===== src/rtl/game_pkg.sv =====
// Shared definitions for the memory game: capture FSM encoding, sequence sizing
// constants and the level-to-length mapping used by both pattern blocks.
package game_pkg;

  localparam int MAX_LEN = 16;
  localparam int CODE_W  = 3;

  typedef enum logic [2:0] {
    IDLE,
    LOAD,
    WAIT_PRESS,
    WAIT_RELEASE,
    PASS,
    FAIL
  } state_t;

  // N = 4 + 4*level, clamped to MAX_LEN from level 3 upward; evaluated in 5 bits.
  function automatic logic [4:0] len_from_level(input logic [2:0] level);
    logic [4:0] n;
    if (level >= 3'd3) begin
      n = 5'(MAX_LEN);
    end else begin
      n = 5'd4 + {level[1:0], 2'b00};
    end
    return n;
  endfunction

endpackage


===== src/rtl/input_pattern_if.sv =====
// Bundle between the game FSM / player I/O and the input_pattern capture block,
// plus a debug view of the capture FSM state.
import game_pkg::*;

interface input_pattern_if;
  logic                      enable;
  logic [2:0]                level;
  logic [MAX_LEN*CODE_W-1:0] pattern_flat;
  logic [7:0]                btn;
  logic [7:0]                led_echo;
  logic [4:0]                press_count;
  logic                      check_pass;
  logic                      check_fail;
  logic                      check_end;
  state_t                    dbg_state;

  // Session protocol: the master raises enable to start a session and holds it;
  // the slave answers with a sticky check_end (plus pass or fail) that stays up
  // until the master drops enable, which returns the slave to IDLE on the next edge.
  modport master (
    output enable, level, pattern_flat, btn,
    input  led_echo, press_count, check_pass, check_fail, check_end, dbg_state
  );

  modport slave (
    input  enable, level, pattern_flat, btn,
    output led_echo, press_count, check_pass, check_fail, check_end, dbg_state
  );
endinterface


===== src/rtl/btn_debouncer.sv =====
// One push button: 2-flop synchronizer followed by a stability counter; the
// output follows the synchronized level once it has differed for DEBOUNCE_CYCLES.
module btn_debouncer #(
  parameter int DEBOUNCE_CYCLES = 200
) (
  input  logic clk_1,
  input  logic rst,
  input  logic btn_i,
  output logic db_o
);

  localparam int CW = $clog2(DEBOUNCE_CYCLES + 1);

  logic          s1_q, s2_q;
  logic          db_q, db_d;
  logic [CW-1:0] cnt_q, cnt_d;

  // Any return of the synchronized level to the accepted level restarts the count,
  // so a bouncing contact never accumulates enough stable cycles.
  always_comb begin
    db_d  = db_q;
    cnt_d = '0;
    if (s2_q != db_q) begin
      if (cnt_q == CW'(DEBOUNCE_CYCLES - 1)) begin
        db_d = s2_q;
      end else begin
        cnt_d = cnt_q + 1'b1;
      end
    end
  end

  always_ff @(posedge clk_1 or posedge rst) begin
    if (rst) begin
      s1_q  <= 1'b0;
      s2_q  <= 1'b0;
      db_q  <= 1'b0;
      cnt_q <= '0;
    end else begin
      s1_q  <= btn_i;
      s2_q  <= s1_q;
      db_q  <= db_d;
      cnt_q <= cnt_d;
    end
  end

  assign db_o = db_q;

endmodule


===== src/rtl/input_pattern.sv =====
// Memory-game receive side: debounces 8 buttons, compares presses against the
// latched sequence and reports pass/fail. Optional inter-press timeout: INPUT_TIMEOUT_EN.
import game_pkg::*;

module input_pattern #(
  parameter int DEBOUNCE_CYCLES = 200,
  parameter int TIMEOUT_CYCLES  = 50000
) (
  input  logic            clk_1,
  input  logic            rst,
  input_pattern_if.slave  bus
);

  logic [7:0]        db;
  logic [7:0]        db_prev_q;
  logic [7:0]        rise;
  logic              press;
  logic              multi;
  logic [CODE_W-1:0] code;

  state_t            state_q;
  logic [4:0]        count_q;
  logic [4:0]        n_q;
  logic              pass_q, fail_q, end_q;
  logic [CODE_W-1:0] pat_q [MAX_LEN];
  logic              timeout_hit;
  logic              match;

  for (genvar g = 0; g < 8; g++) begin : g_db
    btn_debouncer #(.DEBOUNCE_CYCLES(DEBOUNCE_CYCLES)) u_db (
      .clk_1 (clk_1),
      .rst   (rst),
      .btn_i (bus.btn[g]),
      .db_o  (db[g])
    );
  end

  assign rise  = db & ~db_prev_q;
  assign press = |rise;
  assign multi = ($countones(db) > 1);

  always_comb begin
    code = '0;
    for (int i = 7; i >= 0; i--) begin
      if (rise[i]) code = CODE_W'(i);
    end
  end

  assign match = !multi && (code == pat_q[count_q[3:0]]);

`ifdef INPUT_TIMEOUT_EN
  localparam int TW = $clog2(TIMEOUT_CYCLES + 1);
  logic [TW-1:0] tmo_q;
  assign timeout_hit = (tmo_q == TW'(TIMEOUT_CYCLES));

  // Runs only while waiting on the player; an accepted press restarts it.
  always_ff @(posedge clk_1 or posedge rst) begin
    if (rst) begin
      tmo_q <= '0;
    end else if (!bus.enable) begin
      tmo_q <= '0;
    end else if ((state_q == WAIT_PRESS) || (state_q == WAIT_RELEASE)) begin
      if ((state_q == WAIT_PRESS) && press && match) begin
        tmo_q <= '0;
      end else if (!timeout_hit) begin
        tmo_q <= tmo_q + 1'b1;
      end
    end else begin
      tmo_q <= '0;
    end
  end
`else
  logic unused_timeout;
  assign unused_timeout = (TIMEOUT_CYCLES != 0);
  assign timeout_hit    = 1'b0;
`endif

  always_ff @(posedge clk_1 or posedge rst) begin
    if (rst) begin
      state_q   <= IDLE;
      count_q   <= '0;
      n_q       <= '0;
      pass_q    <= 1'b0;
      fail_q    <= 1'b0;
      end_q     <= 1'b0;
      db_prev_q <= '0;
      for (int k = 0; k < MAX_LEN; k++) pat_q[k] <= '0;
    end else begin
      db_prev_q <= db;
      if (!bus.enable) begin
        state_q <= IDLE;
        count_q <= '0;
        pass_q  <= 1'b0;
        fail_q  <= 1'b0;
        end_q   <= 1'b0;
      end else begin
        case (state_q)
          IDLE: state_q <= LOAD;
          LOAD: begin
            for (int k = 0; k < MAX_LEN; k++) begin
              pat_q[k] <= bus.pattern_flat[CODE_W*k +: CODE_W];
            end
            n_q     <= len_from_level(bus.level);
            count_q <= '0;
            // A button still held from the previous session must be released first.
            state_q <= (|db) ? WAIT_RELEASE : WAIT_PRESS;
          end
          WAIT_PRESS: begin
            if (press) begin
              if (match) begin
                count_q <= count_q + 5'd1;
                if ((count_q + 5'd1) == n_q) begin
                  state_q <= PASS;
                  pass_q  <= 1'b1;
                  end_q   <= 1'b1;
                end else begin
                  state_q <= WAIT_RELEASE;
                end
              end else begin
                state_q <= FAIL;
                fail_q  <= 1'b1;
                end_q   <= 1'b1;
              end
            end else if (timeout_hit) begin
              state_q <= FAIL;
              fail_q  <= 1'b1;
              end_q   <= 1'b1;
            end
          end
          WAIT_RELEASE: begin
            if (timeout_hit) begin
              state_q <= FAIL;
              fail_q  <= 1'b1;
              end_q   <= 1'b1;
            end else if (db == 8'h00) begin
              state_q <= WAIT_PRESS;
            end
          end
          PASS:    state_q <= PASS;
          FAIL:    state_q <= FAIL;
          default: state_q <= IDLE;
        endcase
      end
    end
  end

  assign bus.led_echo    = db;
  assign bus.press_count = count_q;
  assign bus.check_pass  = pass_q;
  assign bus.check_fail  = fail_q;
  assign bus.check_end   = end_q;
  assign bus.dbg_state   = state_q;

endmodule


===== src/flat_wrapper.sv =====
// flat-port wrapper written by rule: the top's interface ports become plain ports
module input_pattern_flat 
#(
  parameter int DEBOUNCE_CYCLES = 200,
  parameter int TIMEOUT_CYCLES  = 50000
)
  (clk_1, rst, bus_enable, bus_level, bus_pattern_flat, bus_btn, bus_led_echo, bus_press_count, bus_check_pass, bus_check_fail, bus_check_end, bus_dbg_state);
  input_pattern_if bus_i ();
  input  logic clk_1;
  input  logic rst;
  input wire logic [$bits(bus_i.enable)-1:0] bus_enable;
  input wire logic [$bits(bus_i.level)-1:0] bus_level;
  input wire logic [$bits(bus_i.pattern_flat)-1:0] bus_pattern_flat;
  input wire logic [$bits(bus_i.btn)-1:0] bus_btn;
  output wire logic [$bits(bus_i.led_echo)-1:0] bus_led_echo;
  output wire logic [$bits(bus_i.press_count)-1:0] bus_press_count;
  output wire logic [$bits(bus_i.check_pass)-1:0] bus_check_pass;
  output wire logic [$bits(bus_i.check_fail)-1:0] bus_check_fail;
  output wire logic [$bits(bus_i.check_end)-1:0] bus_check_end;
  output wire logic [$bits(bus_i.dbg_state)-1:0] bus_dbg_state;
  assign bus_i.enable = bus_enable;
  assign bus_i.level = bus_level;
  assign bus_i.pattern_flat = bus_pattern_flat;
  assign bus_i.btn = bus_btn;
  assign bus_led_echo = bus_i.led_echo;
  assign bus_press_count = bus_i.press_count;
  assign bus_check_pass = bus_i.check_pass;
  assign bus_check_fail = bus_i.check_fail;
  assign bus_check_end = bus_i.check_end;
  assign bus_dbg_state = bus_i.dbg_state;
  input_pattern #(.DEBOUNCE_CYCLES(DEBOUNCE_CYCLES), .TIMEOUT_CYCLES(TIMEOUT_CYCLES)) u_core (.clk_1(clk_1), .rst(rst), .bus(bus_i));
endmodule

===== config.mk =====
export PLATFORM = asap7
export DESIGN_NAME = input_pattern_flat
export DESIGN_NICKNAME = d
export VERILOG_FILES = /design/src/rtl/game_pkg.sv /design/src/rtl/input_pattern_if.sv /design/src/rtl/btn_debouncer.sv /design/src/rtl/input_pattern.sv /design/src/flat_wrapper.sv
export SDC_FILE = /design/constraint.sdc
export NUM_CORES = 1
export LEC_CHECK = 0
export ABC_CLOCK_PERIOD_IN_PS = 380
export BUFFER_PORTS_ARGS = -buffer_cell BUFx4_ASAP7_75t_R
export CORE_MARGIN = 1.2
export CORE_UTILIZATION = 60
export CORNER = BC
export DETAILED_ROUTE_END_ITERATION = 16
export GPL_ROUTABILITY_DRIVEN = 1
export PLACE_DENSITY = 0.88
export SETUP_SLACK_MARGIN = 2.0
export SLEW_MARGIN = 20
export SYNTH_ARGS = -nofsm -noshare
export SYNTH_HDL_FRONTEND = slang
export SYNTH_SLANG_ARGS = --single-unit

===== constraint.sdc =====
# times in ps, capacitances in fF
create_clock -name clk_1 -period 380 [get_ports clk_1]
set_clock_uncertainty 5 [all_clocks]
set_input_delay 0 -clock clk_1 [delete_from_list [all_inputs] [get_ports clk_1]]
set_output_delay 0 -clock clk_1 [all_outputs]
set_load 2 [all_outputs]

==> results of run 1 <==
[power by group]
part           leakage [µW]  internal [µW]  switching (µW)
registers            0.0174            637            94.7
logic                0.0597            412             302
clock network       0.00523            386             248
total                0.0824           1430             645
[cell families (layout without fill, tap and decap cells)]
group | after synthesis | count (layout) | share of synthesized area (%)
AND/OR/NAND/NOR | 294 | 294 | 23.5
flip-flops | 158 | 158 | 53.2
AO/OA/AOI/OAI | 131 | 131 | 12.7
buffers and inverters | 106 | 472 | 5.40
XOR/XNOR | 34 | 34 | 4.86
adder cells (fa/ha/maj) | 2 | 2 | 0.233
other | 1 | 158 | 0.0389
[layer usage]
metal | up-vias | GRT usage (%) | share of wire [%] | wire [µm]
M6 | 0 | 0 | 0 | 0
M5 | 2 | 3.17 | 4.0 | 115
M4 | 111 | 2.78 | 12 | 333
M2 | 4937 | 25.0 | 29 | 818
M3 | 862 | 26.4 | 56 | 1590
M7 | - | 0 | 0 | 0
M1 | 3269 | - | - | -
[stage by stage]
stage	hold WS (ps)	power [µW]	setup WS, ps	area, µm²	utilization [%]
2_1_floorplan	-15.0	1170	78.5	119	-
3_3_place_gp	1.26	1230	79.4	129	70.0
3_5_place_dp	1.28	1230	77.4	129	70.0
4_1_cts	-40.8	2000	74.3	150	81.7
5_1_grt	-0.152	2120	53.7	154	84.1
6_report	-13.9	2080	59.2	154	84.1
[what timing repair did]
| item | in CTS | in global routing |
|---|---|---|
| setup buffers | 0 | 0 |
| hold buffers | 218 | 60 |
| gates resized for setup | 0 | 0 |
| hold endpoints to repair | 151 | 31 |
[tightest hold or removal path, stage by stage]
cell,delay [ps]
BUFx2,11
BUFx4,17
BUFx2,14
INVx3,43
[cell usage after synthesis (all sizes together), types with 13 or more instances]
cell type  count  area [µm²]
AND2          43        3.76
NAND2         94        8.22
XOR2          26        4.17
OAI21         17        1.98
INV           75        3.32
OR4           13        1.33
AO21          13        1.20
OR3           32        2.81
OA211         26        3.03
BUF           31        2.76
AND3          53        4.65
DFFASRHQN    158        59.9
OR2           36        3.15
OA21          64        6.53
[flip-flops by register name, indices dropped and copies added (netlist names)]
name / count
u_core.bus.press_count: 5
u_core.bus.check_pass: 1
u_core.bus.check_fail: 1
u_core.bus.check_end: 1
u_core.n_q: 3
u_core.g_db.u_db.db_o: 8
u_core.g_db.u_db.s1_q: 8
u_core.db_prev_q: 8
u_core.pat_q: 48
u_core.g_db.u_db.cnt_q: 64
u_core.g_db.u_db.s2_q: 8
u_core.bus.dbg_state: 3
[cell type report]
cell class	instances	share of cell area (%)
Inverter	75	2.17
Tap cell	100	1.89
Clock buffer	27	3.37
Clock inverter	5	0.293
Tie cell	158	4.47
Timing Repair Buffer	365	18.9
Multi-Input combinational cell	461	30.1
Sequential cell	158	38.8
[how the worst max path moves through the flow]
stage | start | slack (ps) | cells after the start | to
after global routing | u_core.bus.press_count[0] | 54 | 9 | u_core.bus.press_count[2]
final | u_core.bus.press_count[0] | 59 | 9 | u_core.bus.press_count[2]
after detailed placement | u_core.bus.press_count[0] | 77 | 9 | u_core.bus.press_count[4]
after global placement | u_core.bus.press_count[0] | 79 | 9 | u_core.bus.press_count[4]
after CTS | u_core.bus.press_count[0] | 74 | 9 | u_core.bus.press_count[1]
after floorplan | rst | 79 | 1 | u_core.bus.check_end
==> flow_summary.json, run 1 <==
{
  "drv_slew": 0,
  "hold_class": "input pin to asynchronous set/reset pin",
  "fmax_mhz": 3120,
  "htree_levels": 4,
  "clock_latency_ps": 63,
  "netlist_instances": 726,
  "syn_to_final_growth_pct": 37.2,
  "worst_pin_slew_ps": 237,
  "setup_viol": 0,
  "grt_pass1_wl_um": 3950,
  "fin_nets": 1298,
  "gp_congestion": 0.550,
  "final.setup.tns_ps": 0,
  "leakage_uw": 0.0824,
  "min_period_over_period_pct": 84.4,
  "grt_usage_pct": 11.8,
  "vdd_drop_max_mv": 4.99,
  "instances_no_fill": 1349,
  "regToRegSetupSlack_ps": 59,
  "core_um2": 184,
  "worstPathArrival_ps": 365,
  "final_cell_mix": "BUFx2, DFFASRHQNx1, TIEHIx1",
  "dr.first_iter.drc_count": 298,
  "vias": 9181,
  "grt_max_degree": 85,
  "ys_ff_latch": 158,
  "outcome": "complete, but fails checks",
  "finalHoldViolations": 4,
  "drc": 0,
  "diodes": 0,
  "slowest_stage": "DFFASRHQNx1",
  "relSlewSlack_pct": 26.0,
  "ys_seq_area_share_pct": 53.2,
  "io_buffers": 80,
  "clockBufferDepth": 2,
  "path_cells": "BUFx3 > OA211x2 > OR4x1 > AND4x1 > XOR2x2 > AOI21x1 > AO31x2 > AND4x1 > AO21x2",
  "failed_checks": "negative hold slack",
  "start_util_pct": 61.3,
  "grt_pass1_vias": 7917,
  "avgSynthCellArea_um2": 0.155,
  "yosysWarnings": 1,
  "cp_common_cell": "AND4x1",
  "cp-end-kind": "flip-flop",
  "ios": 81,
  "via_per_inst": 6.81,
  "drv_cap": 0,
  "cp_max_fo": 26,
  "p_per_area_mw_per_mm2": 13500,
  "wl_per_cell_um": 2.12,
  "die_x_um": 16.1,
  "ys_async_sr_fraction_pct": 100,
  "cts_tree": "built",
  "holdWs_ps": -13.9,
  "cpPeakStageDelay_ps": 61,
  "clock_sinks": 158,
  "grt_overflow": 0,
  "min_period_ps": 321,
  "drive_gt1_share_pct": 49.2,
  "die_area_um2": 259,
  "syn_area_um2": 113,
  "numCtsBuffers": 17,
  "crit_buf_inv": 1,
  "critPathKind": "flip-flop to flip-flop",
  "cp.required_ps": 424,
  "nFillCells": 683,
  "reg2reg_from": "u_core.bus.press_count[0]",
  "placedCellCount": 1039,
  "r2r_end": "u_core.bus.press_count[2]",
  "final_common_cell": "BUFx2",
  "cp_top_family": "compound AO/OA/AOI/OAI gates",
  "synth_cell_types": 39,
  "antenna_left": 0,
  "ys.flop_type": "DFFASRHQNx1",
  "hpwlAfterDp_um": 1410,
  "clockRootBuffer": "BUFx4",
  "ff_latch_area_um2": 59.9,
  "multi_input_area_um2": 46.6,
  "floorplan.die.height_um": 16.1,
  "startpoint_type": "flip-flop",
  "rsz0062_at_grt": "no",
  "worstRegToRegCells": 9,
  "totalWireLength_um": 2860,
  "dr.pass1.iters": 4,
  "cts.clk_slew.worst_paths_ps": 13,
  "rows": 50
}
Power figures use the tool's default switching activity.
==> run 2, diff against run 1 <==
--- a/config.mk
+++ b/config.mk
@@ -5,7 +5,7 @@
 export SDC_FILE = /design/constraint.sdc
 export NUM_CORES = 1
 export LEC_CHECK = 0
-export ABC_CLOCK_PERIOD_IN_PS = 380
+export ABC_CLOCK_PERIOD_IN_PS = 310
 export BUFFER_PORTS_ARGS = -buffer_cell BUFx4_ASAP7_75t_R
 export CORE_MARGIN = 1.2
 export CORE_UTILIZATION = 60
==> constraint.sdc (replaced) <==
# times in ps, capacitances in fF
create_clock -name clk_1 -period 310 [get_ports clk_1]
set_clock_uncertainty 5 [all_clocks]
set_input_delay 0 -clock clk_1 [delete_from_list [all_inputs] [get_ports clk_1]]
set_output_delay 0 -clock clk_1 [all_outputs]
set_load 2 [all_outputs]
==> run 2 against run 1 <==
Against the previous run: the run now ends clean; largest power group unchanged; utilization grew 0.55 points; sequential cell count unchanged; sequential share of layout area is 0.25 points lower; design area increased by 0.65%; register-to-register slack worse by 52 ps; critical path depth grew 1; critical endpoint is now u_core.bus.press_count[1]; wire length up 2.4%; setup slack worse by 52 ps.
==> flow_summary.json, run 2 (same netlist as run 1, synthesis figures left out) <==
{
  "via_per_inst": 6.77,
  "gp_congestion": 0.564,
  "leakage_uw": 0.0836,
  "grt_max_degree": 49,
  "cp_common_cell": "AND4x1",
  "path_cells": "BUFx6f > NAND2x1 > OA211x2 > OR4x1 > AND4x1 > XNOR2x1 > AND3x2 > AO31x2 > AND4x1 > AO21x2",
  "fin_total_pwr_uw": 2530,
  "rsz0062_at_grt": "no",
  "cp_max_fo": 28,
  "io_buffers": 80,
  "power_frac_seq_pct": 35.5,
  "fin_nets": 1314,
  "clockRootBuffer": "BUFx4",
  "dr.pass1.iters": 4,
  "totalWireLength_um": 2920,
  "final.setup.tns_ps": 0,
  "cp-end-kind": "flip-flop",
  "die_x_um": 16.1,
  "antenna_left": 0,
  "clkPwrFrac_pct": 29.7,
  "clock_sinks": 158,
  "wl_per_cell_um": 2.14,
  "drive_gt1_share_pct": 49.8,
  "grt_overflow": 0,
  "setup_viol": 0,
  "p_per_area_mw_per_mm2": 16300,
  "htree_levels": 4,
  "hpwlAfterDp_um": 1460,
  "worstRegToRegCells": 10,
  "cp.required_ps": 352,
  "diodes": 0,
  "cts.clk_slew.worst_paths_ps": 13,
  "critPathKind": "flip-flop to flip-flop",
  "regToRegSetupSlack_ps": 7,
  "grt_pass1_vias": 8204,
  "placed_cell_area_um2": 129,
  "fmax_mhz": 3300,
  "syn_to_final_growth_pct": 38.1,
  "final_cell_mix": "BUFx2, DFFASRHQNx1, TIEHIx1",
  "largest_registers": "u_core.g_db.u_db.cnt_q (64), u_core.pat_q (48)",
  "min_period_ps": 303,
  "numCtsBuffers": 17,
  "die_area_um2": 259,
  "switching_share_pct": 31.6,
  "startpoint_type": "flip-flop",
  "cpPeakStageDelay_ps": 56,
  "worstPathArrival_ps": 345,
  "final_cell_area_um2": 155,
  "cts_tree": "built",
  "ios": 81,
  "drv_slew": 0,
  "vias": 9239,
  "p_sw_uw": 801,
  "relSlewSlack_pct": 56.6,
  "grt_pass1_wl_um": 4080,
  "clockBufferDepth": 2,
  "outcome": "completed",
  "top_register": "u_core.g_db.u_db.cnt_q",
  "power_frac_comb_pct": 34.8,
  "dr.first_iter.drc_count": 231,
  "power.internal_uw": 1730,
  "hold_depth": 7,
  "hold_class": "input pin to flip-flop",
  "clock_latency_ps": 65,
  "holdWs_ps": 4.04,
  "rows": 50,
  "slowest_stage": "DFFASRHQNx1",
  "min_period_over_period_pct": 97.7,
  "final_common_cell": "BUFx2",
  "nFillCells": 643,
  "finalHoldViolations": 0,
  "core_um2": 184,
  "start_util_pct": 61.3,
  "largest_register_ffs": 64,
  "vdd_drop_max_mv": 6.47,
  "drc": 0,
  "drv_cap": 0,
  "grt_usage_pct": 12.2,
  "worst_pin_slew_ps": 139,
  "floorplan.die.height_um": 16.1
}
==> run 2: through the flow <==
stage                     setup slack, ps  util, %  instances
after floorplan                      8.52        -        883
after global placement               30.1     70.3       1046
after detailed placement             24.9     70.3       1046
after CTS                            20.6     81.9       1295
after global routing                 6.51     84.6       1364
final                                6.98     84.6       1364
==> run 2: repair_timing <==
action                                 in CTS  in global routing
hold buffers                              218                 69
setup buffers                               0                  0
endpoints found under the hold margin     133                 32
gates resized for setup                     0                  0
==> run 2: path summary, 6_finish.rpt <==
check	from	to
worst min register to register	u_core.g_db[3].u_db.s1_q	u_core.g_db[3].u_db.s2_q
min in group asynchronous	rst	u_core.g_db[4].u_db.cnt_q[2]
max in group asynchronous	rst	u_core.g_db[1].u_db.cnt_q[4]
worst max-delay path	u_core.bus.press_count[0]	u_core.bus.press_count[1]
worst min-delay path	bus_level[2]	u_core.n_q[3]
worst max register to register	u_core.bus.press_count[0]	u_core.bus.press_count[1]
==> run 2: power by group through the flow <==
| stage | registers [µW] | logic, µW | clock network, µW |
|---|---|---|---|
| finish | 897 | 882 | 752 |
| global placement | 895 | 614 | 0 |
| CTS | 884 | 808 | 742 |
| global route | 901 | 904 | 778 |
| floorplan | 886 | 544 | 0 |
| detailed placement | 896 | 620 | 0 |
==> run 2: layout make-up <==
class,instances,area (µm²),area share [%]
sequential,158,59.9,38.5
multi-input combinational,461,46.6,30.0
timing repair buffer,381,30.5,19.6
tie,158,6.91,4.45
clock buffer,25,4.80,3.09
inverter,75,3.35,2.16
tap,100,2.92,1.88
clock inverter,6,0.539,0.347
==> run 2: worst max-delay path, delay by kind of cell (launching register included) <==
| family | cells | cell delay (ps) |
|---|---|---|
| DFF | 1 | 56 |
| buffers and inverters | 1 | 28 |
| and+or+nand+nor | 5 | 105 |
| AOI/OAI and AO/OA | 3 | 65 |
| xor gates and xnor gates | 1 | 19 |
==> run 2: metal layers <==
layer  global-route usage, %  wire (µm)  vias up
M1                         -          -     3299
M4                      3.36        348      127
M5                      3.97        153        0
M2                      25.8        819     4966
M3                      26.4       1600      847
M6                         0          0        0
M7                         0          0        -
==> run 3, diff against run 2 <==
--- a/config.mk
+++ b/config.mk
@@ -8,11 +8,11 @@
 export ABC_CLOCK_PERIOD_IN_PS = 310
 export BUFFER_PORTS_ARGS = -buffer_cell BUFx4_ASAP7_75t_R
 export CORE_MARGIN = 1.2
-export CORE_UTILIZATION = 60
+export CORE_UTILIZATION = 32
 export CORNER = BC
 export DETAILED_ROUTE_END_ITERATION = 16
 export GPL_ROUTABILITY_DRIVEN = 1
-export PLACE_DENSITY = 0.88
+export PLACE_DENSITY = 0.56
 export SETUP_SLACK_MARGIN = 2.0
 export SLEW_MARGIN = 20
 export SYNTH_ARGS = -nofsm -noshare
==> run 3 against run 2 <==
Against the previous run: design area increased by 0.72%; sequential power fell by 1%; first-iteration DRC count decreased by 17%; utilization decreased by 39 points; hold slack lost 0.48 ps; die area grew 73%; final cell count up 3.1%; global-route usage fell by 5.9 points; via count down 9.0%; wire length fell by 20%; sequential cell count unchanged; critical path depth shrank 3; critical path type unchanged; largest cell class unchanged.
==> flow_summary.json, run 3 (same netlist as run 1, synthesis figures left out) <==
{
  "wl_per_cell_um": 1.65,
  "die_area_um2": 448,
  "dr.pass1.iters": 4,
  "cpPeakStageDelay_ps": 54,
  "clockRootBuffer": "BUFx4",
  "cp_common_cell": "BUFx2",
  "cp_max_fo": 79,
  "post-route-util_pct": 45.6,
  "worstRegToRegCells": 7,
  "setup_viol": 0,
  "core_um2": 343,
  "grt_max_degree": 80,
  "fin_nets": 1320,
  "cp_top_family": "simple AND/OR/NAND/NOR gates",
  "syn_to_final_growth_pct": 39.1,
  "worst_pin_slew_ps": 210,
  "floorplan.die.height_um": 21.2,
  "drv_slew": 0,
  "numCtsBuffers": 17,
  "rsz0062_at_grt": "no",
  "cts_tree": "built",
  "final.setup.tns_ps": 0,
  "min_period_over_period_pct": 92.6,
  "totalWireLength_um": 2320,
  "placed_cell_area_um2": 130,
  "hold_class": "input pin to flip-flop",
  "min_period_ps": 287,
  "grt_usage_pct": 6.31,
  "grt_pass1_vias": 7801,
  "vias": 8410,
  "grt_pass1_wl_um": 3760,
  "clock_latency_ps": 63,
  "critPathKind": "flip-flop to flip-flop",
  "antenna_left": 0,
  "via_per_inst": 5.98,
  "drive_gt1_share_pct": 50.1,
  "cp.required_ps": 362,
  "holdWs_ps": 3.56,
  "largest_register_ffs": 64,
  "cts_setup_buffers": 0,
  "dr.first_iter.drc_count": 191,
  "startpoint_type": "flip-flop",
  "grt_overflow": 0,
  "htree_levels": 4,
  "crit_cells": 7,
  "startpoint": "u_core.bus.dbg_state[2]",
  "final_common_cell": "BUFx2",
  "finalHoldViolations": 0,
  "clock_sinks": 158,
  "die_x_um": 21.2,
  "path_cells": "INVx1 > OR4x2 > BUFx6f > OR2x2 > BUFx2 > OA21x2 > BUFx2",
  "regToRegSetupSlack_ps": 23,
  "reg2reg_from": "u_core.bus.dbg_state[2]",
  "io_buffers": 80,
  "ios": 81,
  "outcome": "completed",
  "top_register": "u_core.g_db.u_db.cnt_q",
  "cts.clk_slew.worst_paths_ps": 14,
  "start_util_pct": 32.8,
  "hpwlAfterDp_um": 1550,
  "largest_registers": "u_core.g_db.u_db.cnt_q (64), u_core.pat_q (48)",
  "diodes": 0,
  "drc": 0,
  "endpoint": "u_core.pat_q[24]",
  "slowest_stage": "DFFASRHQNx1",
  "final_cell_mix": "BUFx2, DFFASRHQNx1, TIEHIx1",
  "final_cell_area_um2": 157,
  "leakage_uw": 0.0836,
  "rows": 68,
  "p_per_area_mw_per_mm2": 15500,
  "worstPathArrival_ps": 339,
  "clockBufferDepth": 2,
  "fmax_mhz": 3480,
  "nFillCells": 1740,
  "crit_buf_inv": 4,
  "r2r_end": "u_core.pat_q[24]",
  "drv_cap": 0,
  "relSlewSlack_pct": 34.4,
  "cp-end-kind": "flip-flop",
  "gp_congestion": 0.530,
  "vdd_drop_max_mv": 6.37
}
## run 3: worst register-to-register path, stage by stage, from the launching register on
cell,delay (ps)
DFFASRHQNx1,54
INVx1,17
OR4x2,36
BUFx6f,23
OR2x2,106
BUFx2,15
OA21x2,12
BUFx2,14
## run 3: repair_timing
item                      CTS  global route
gates resized for setup     0             0
hold buffers              226            65
hold endpoints to repair  107            32
## run 3: worst min path at each step
stage	startpoint	endpoint	cells after the start	slack (ps)
floorplan	bus_btn[0]	u_core.g_db[0].u_db.s1_q	0	-15
global placement	bus_btn[5]	u_core.g_db[5].u_db.s1_q	1	1
detailed placement	bus_btn[7]	u_core.g_db[7].u_db.s1_q	1	1
CTS	bus_btn[3]	u_core.g_db[3].u_db.s1_q	3	-43
global route	bus_level[1]	u_core.n_q[3]	7	2
finish	bus_level[1]	u_core.n_q[3]	7	4
## run 3: power breakdown
| part | internal, µW | switching, µW | leakage (µW) |
|---|---|---|---|
| registers | 780 | 104 | 0.0174 |
| logic | 516 | 323 | 0.0617 |
| clock network | 378 | 319 | 0.00449 |
| total | 1670 | 746 | 0.0836 |
## run 3: through the flow
| step | worst slack [ps] | power (µW) | cells |
|---|---|---|---|
| 2_1_floorplan | 8.52 | 1430 | 883 |
| 3_3_place_gp | 33.1 | 1520 | 1084 |
| 3_5_place_dp | 30.6 | 1520 | 1084 |
| 4_1_cts | 29.2 | 2410 | 1341 |
| 5_1_grt | 20.6 | 2500 | 1406 |
| 6_report | 22.8 | 2420 | 1406 |
## run 3: cell type report
cell class | count | area [µm²] | area share, %
Clock buffer | 20 | 3.95 | 2.52
Tie cell | 158 | 6.91 | 4.41
Tap cell | 136 | 3.97 | 2.53
Sequential cell | 158 | 59.9 | 38.2
Timing Repair Buffer | 387 | 31.0 | 19.8
Clock inverter | 11 | 0.991 | 0.633
Inverter | 75 | 3.35 | 2.14
Multi-Input combinational cell | 461 | 46.6 | 29.7
## run 3: metal layers
metal / vias to the layer above / wire length (µm) / GRT usage (%)
M1: 3311 / - / -
M2: 4736 / 956 / 14.8
M3: 306 / 1170 / 12.7
M4: 57 / 134 / 1.60
M5: 0 / 63 / 1.67
M6: 0 / 0 / 0
M7: - / 0 / 0
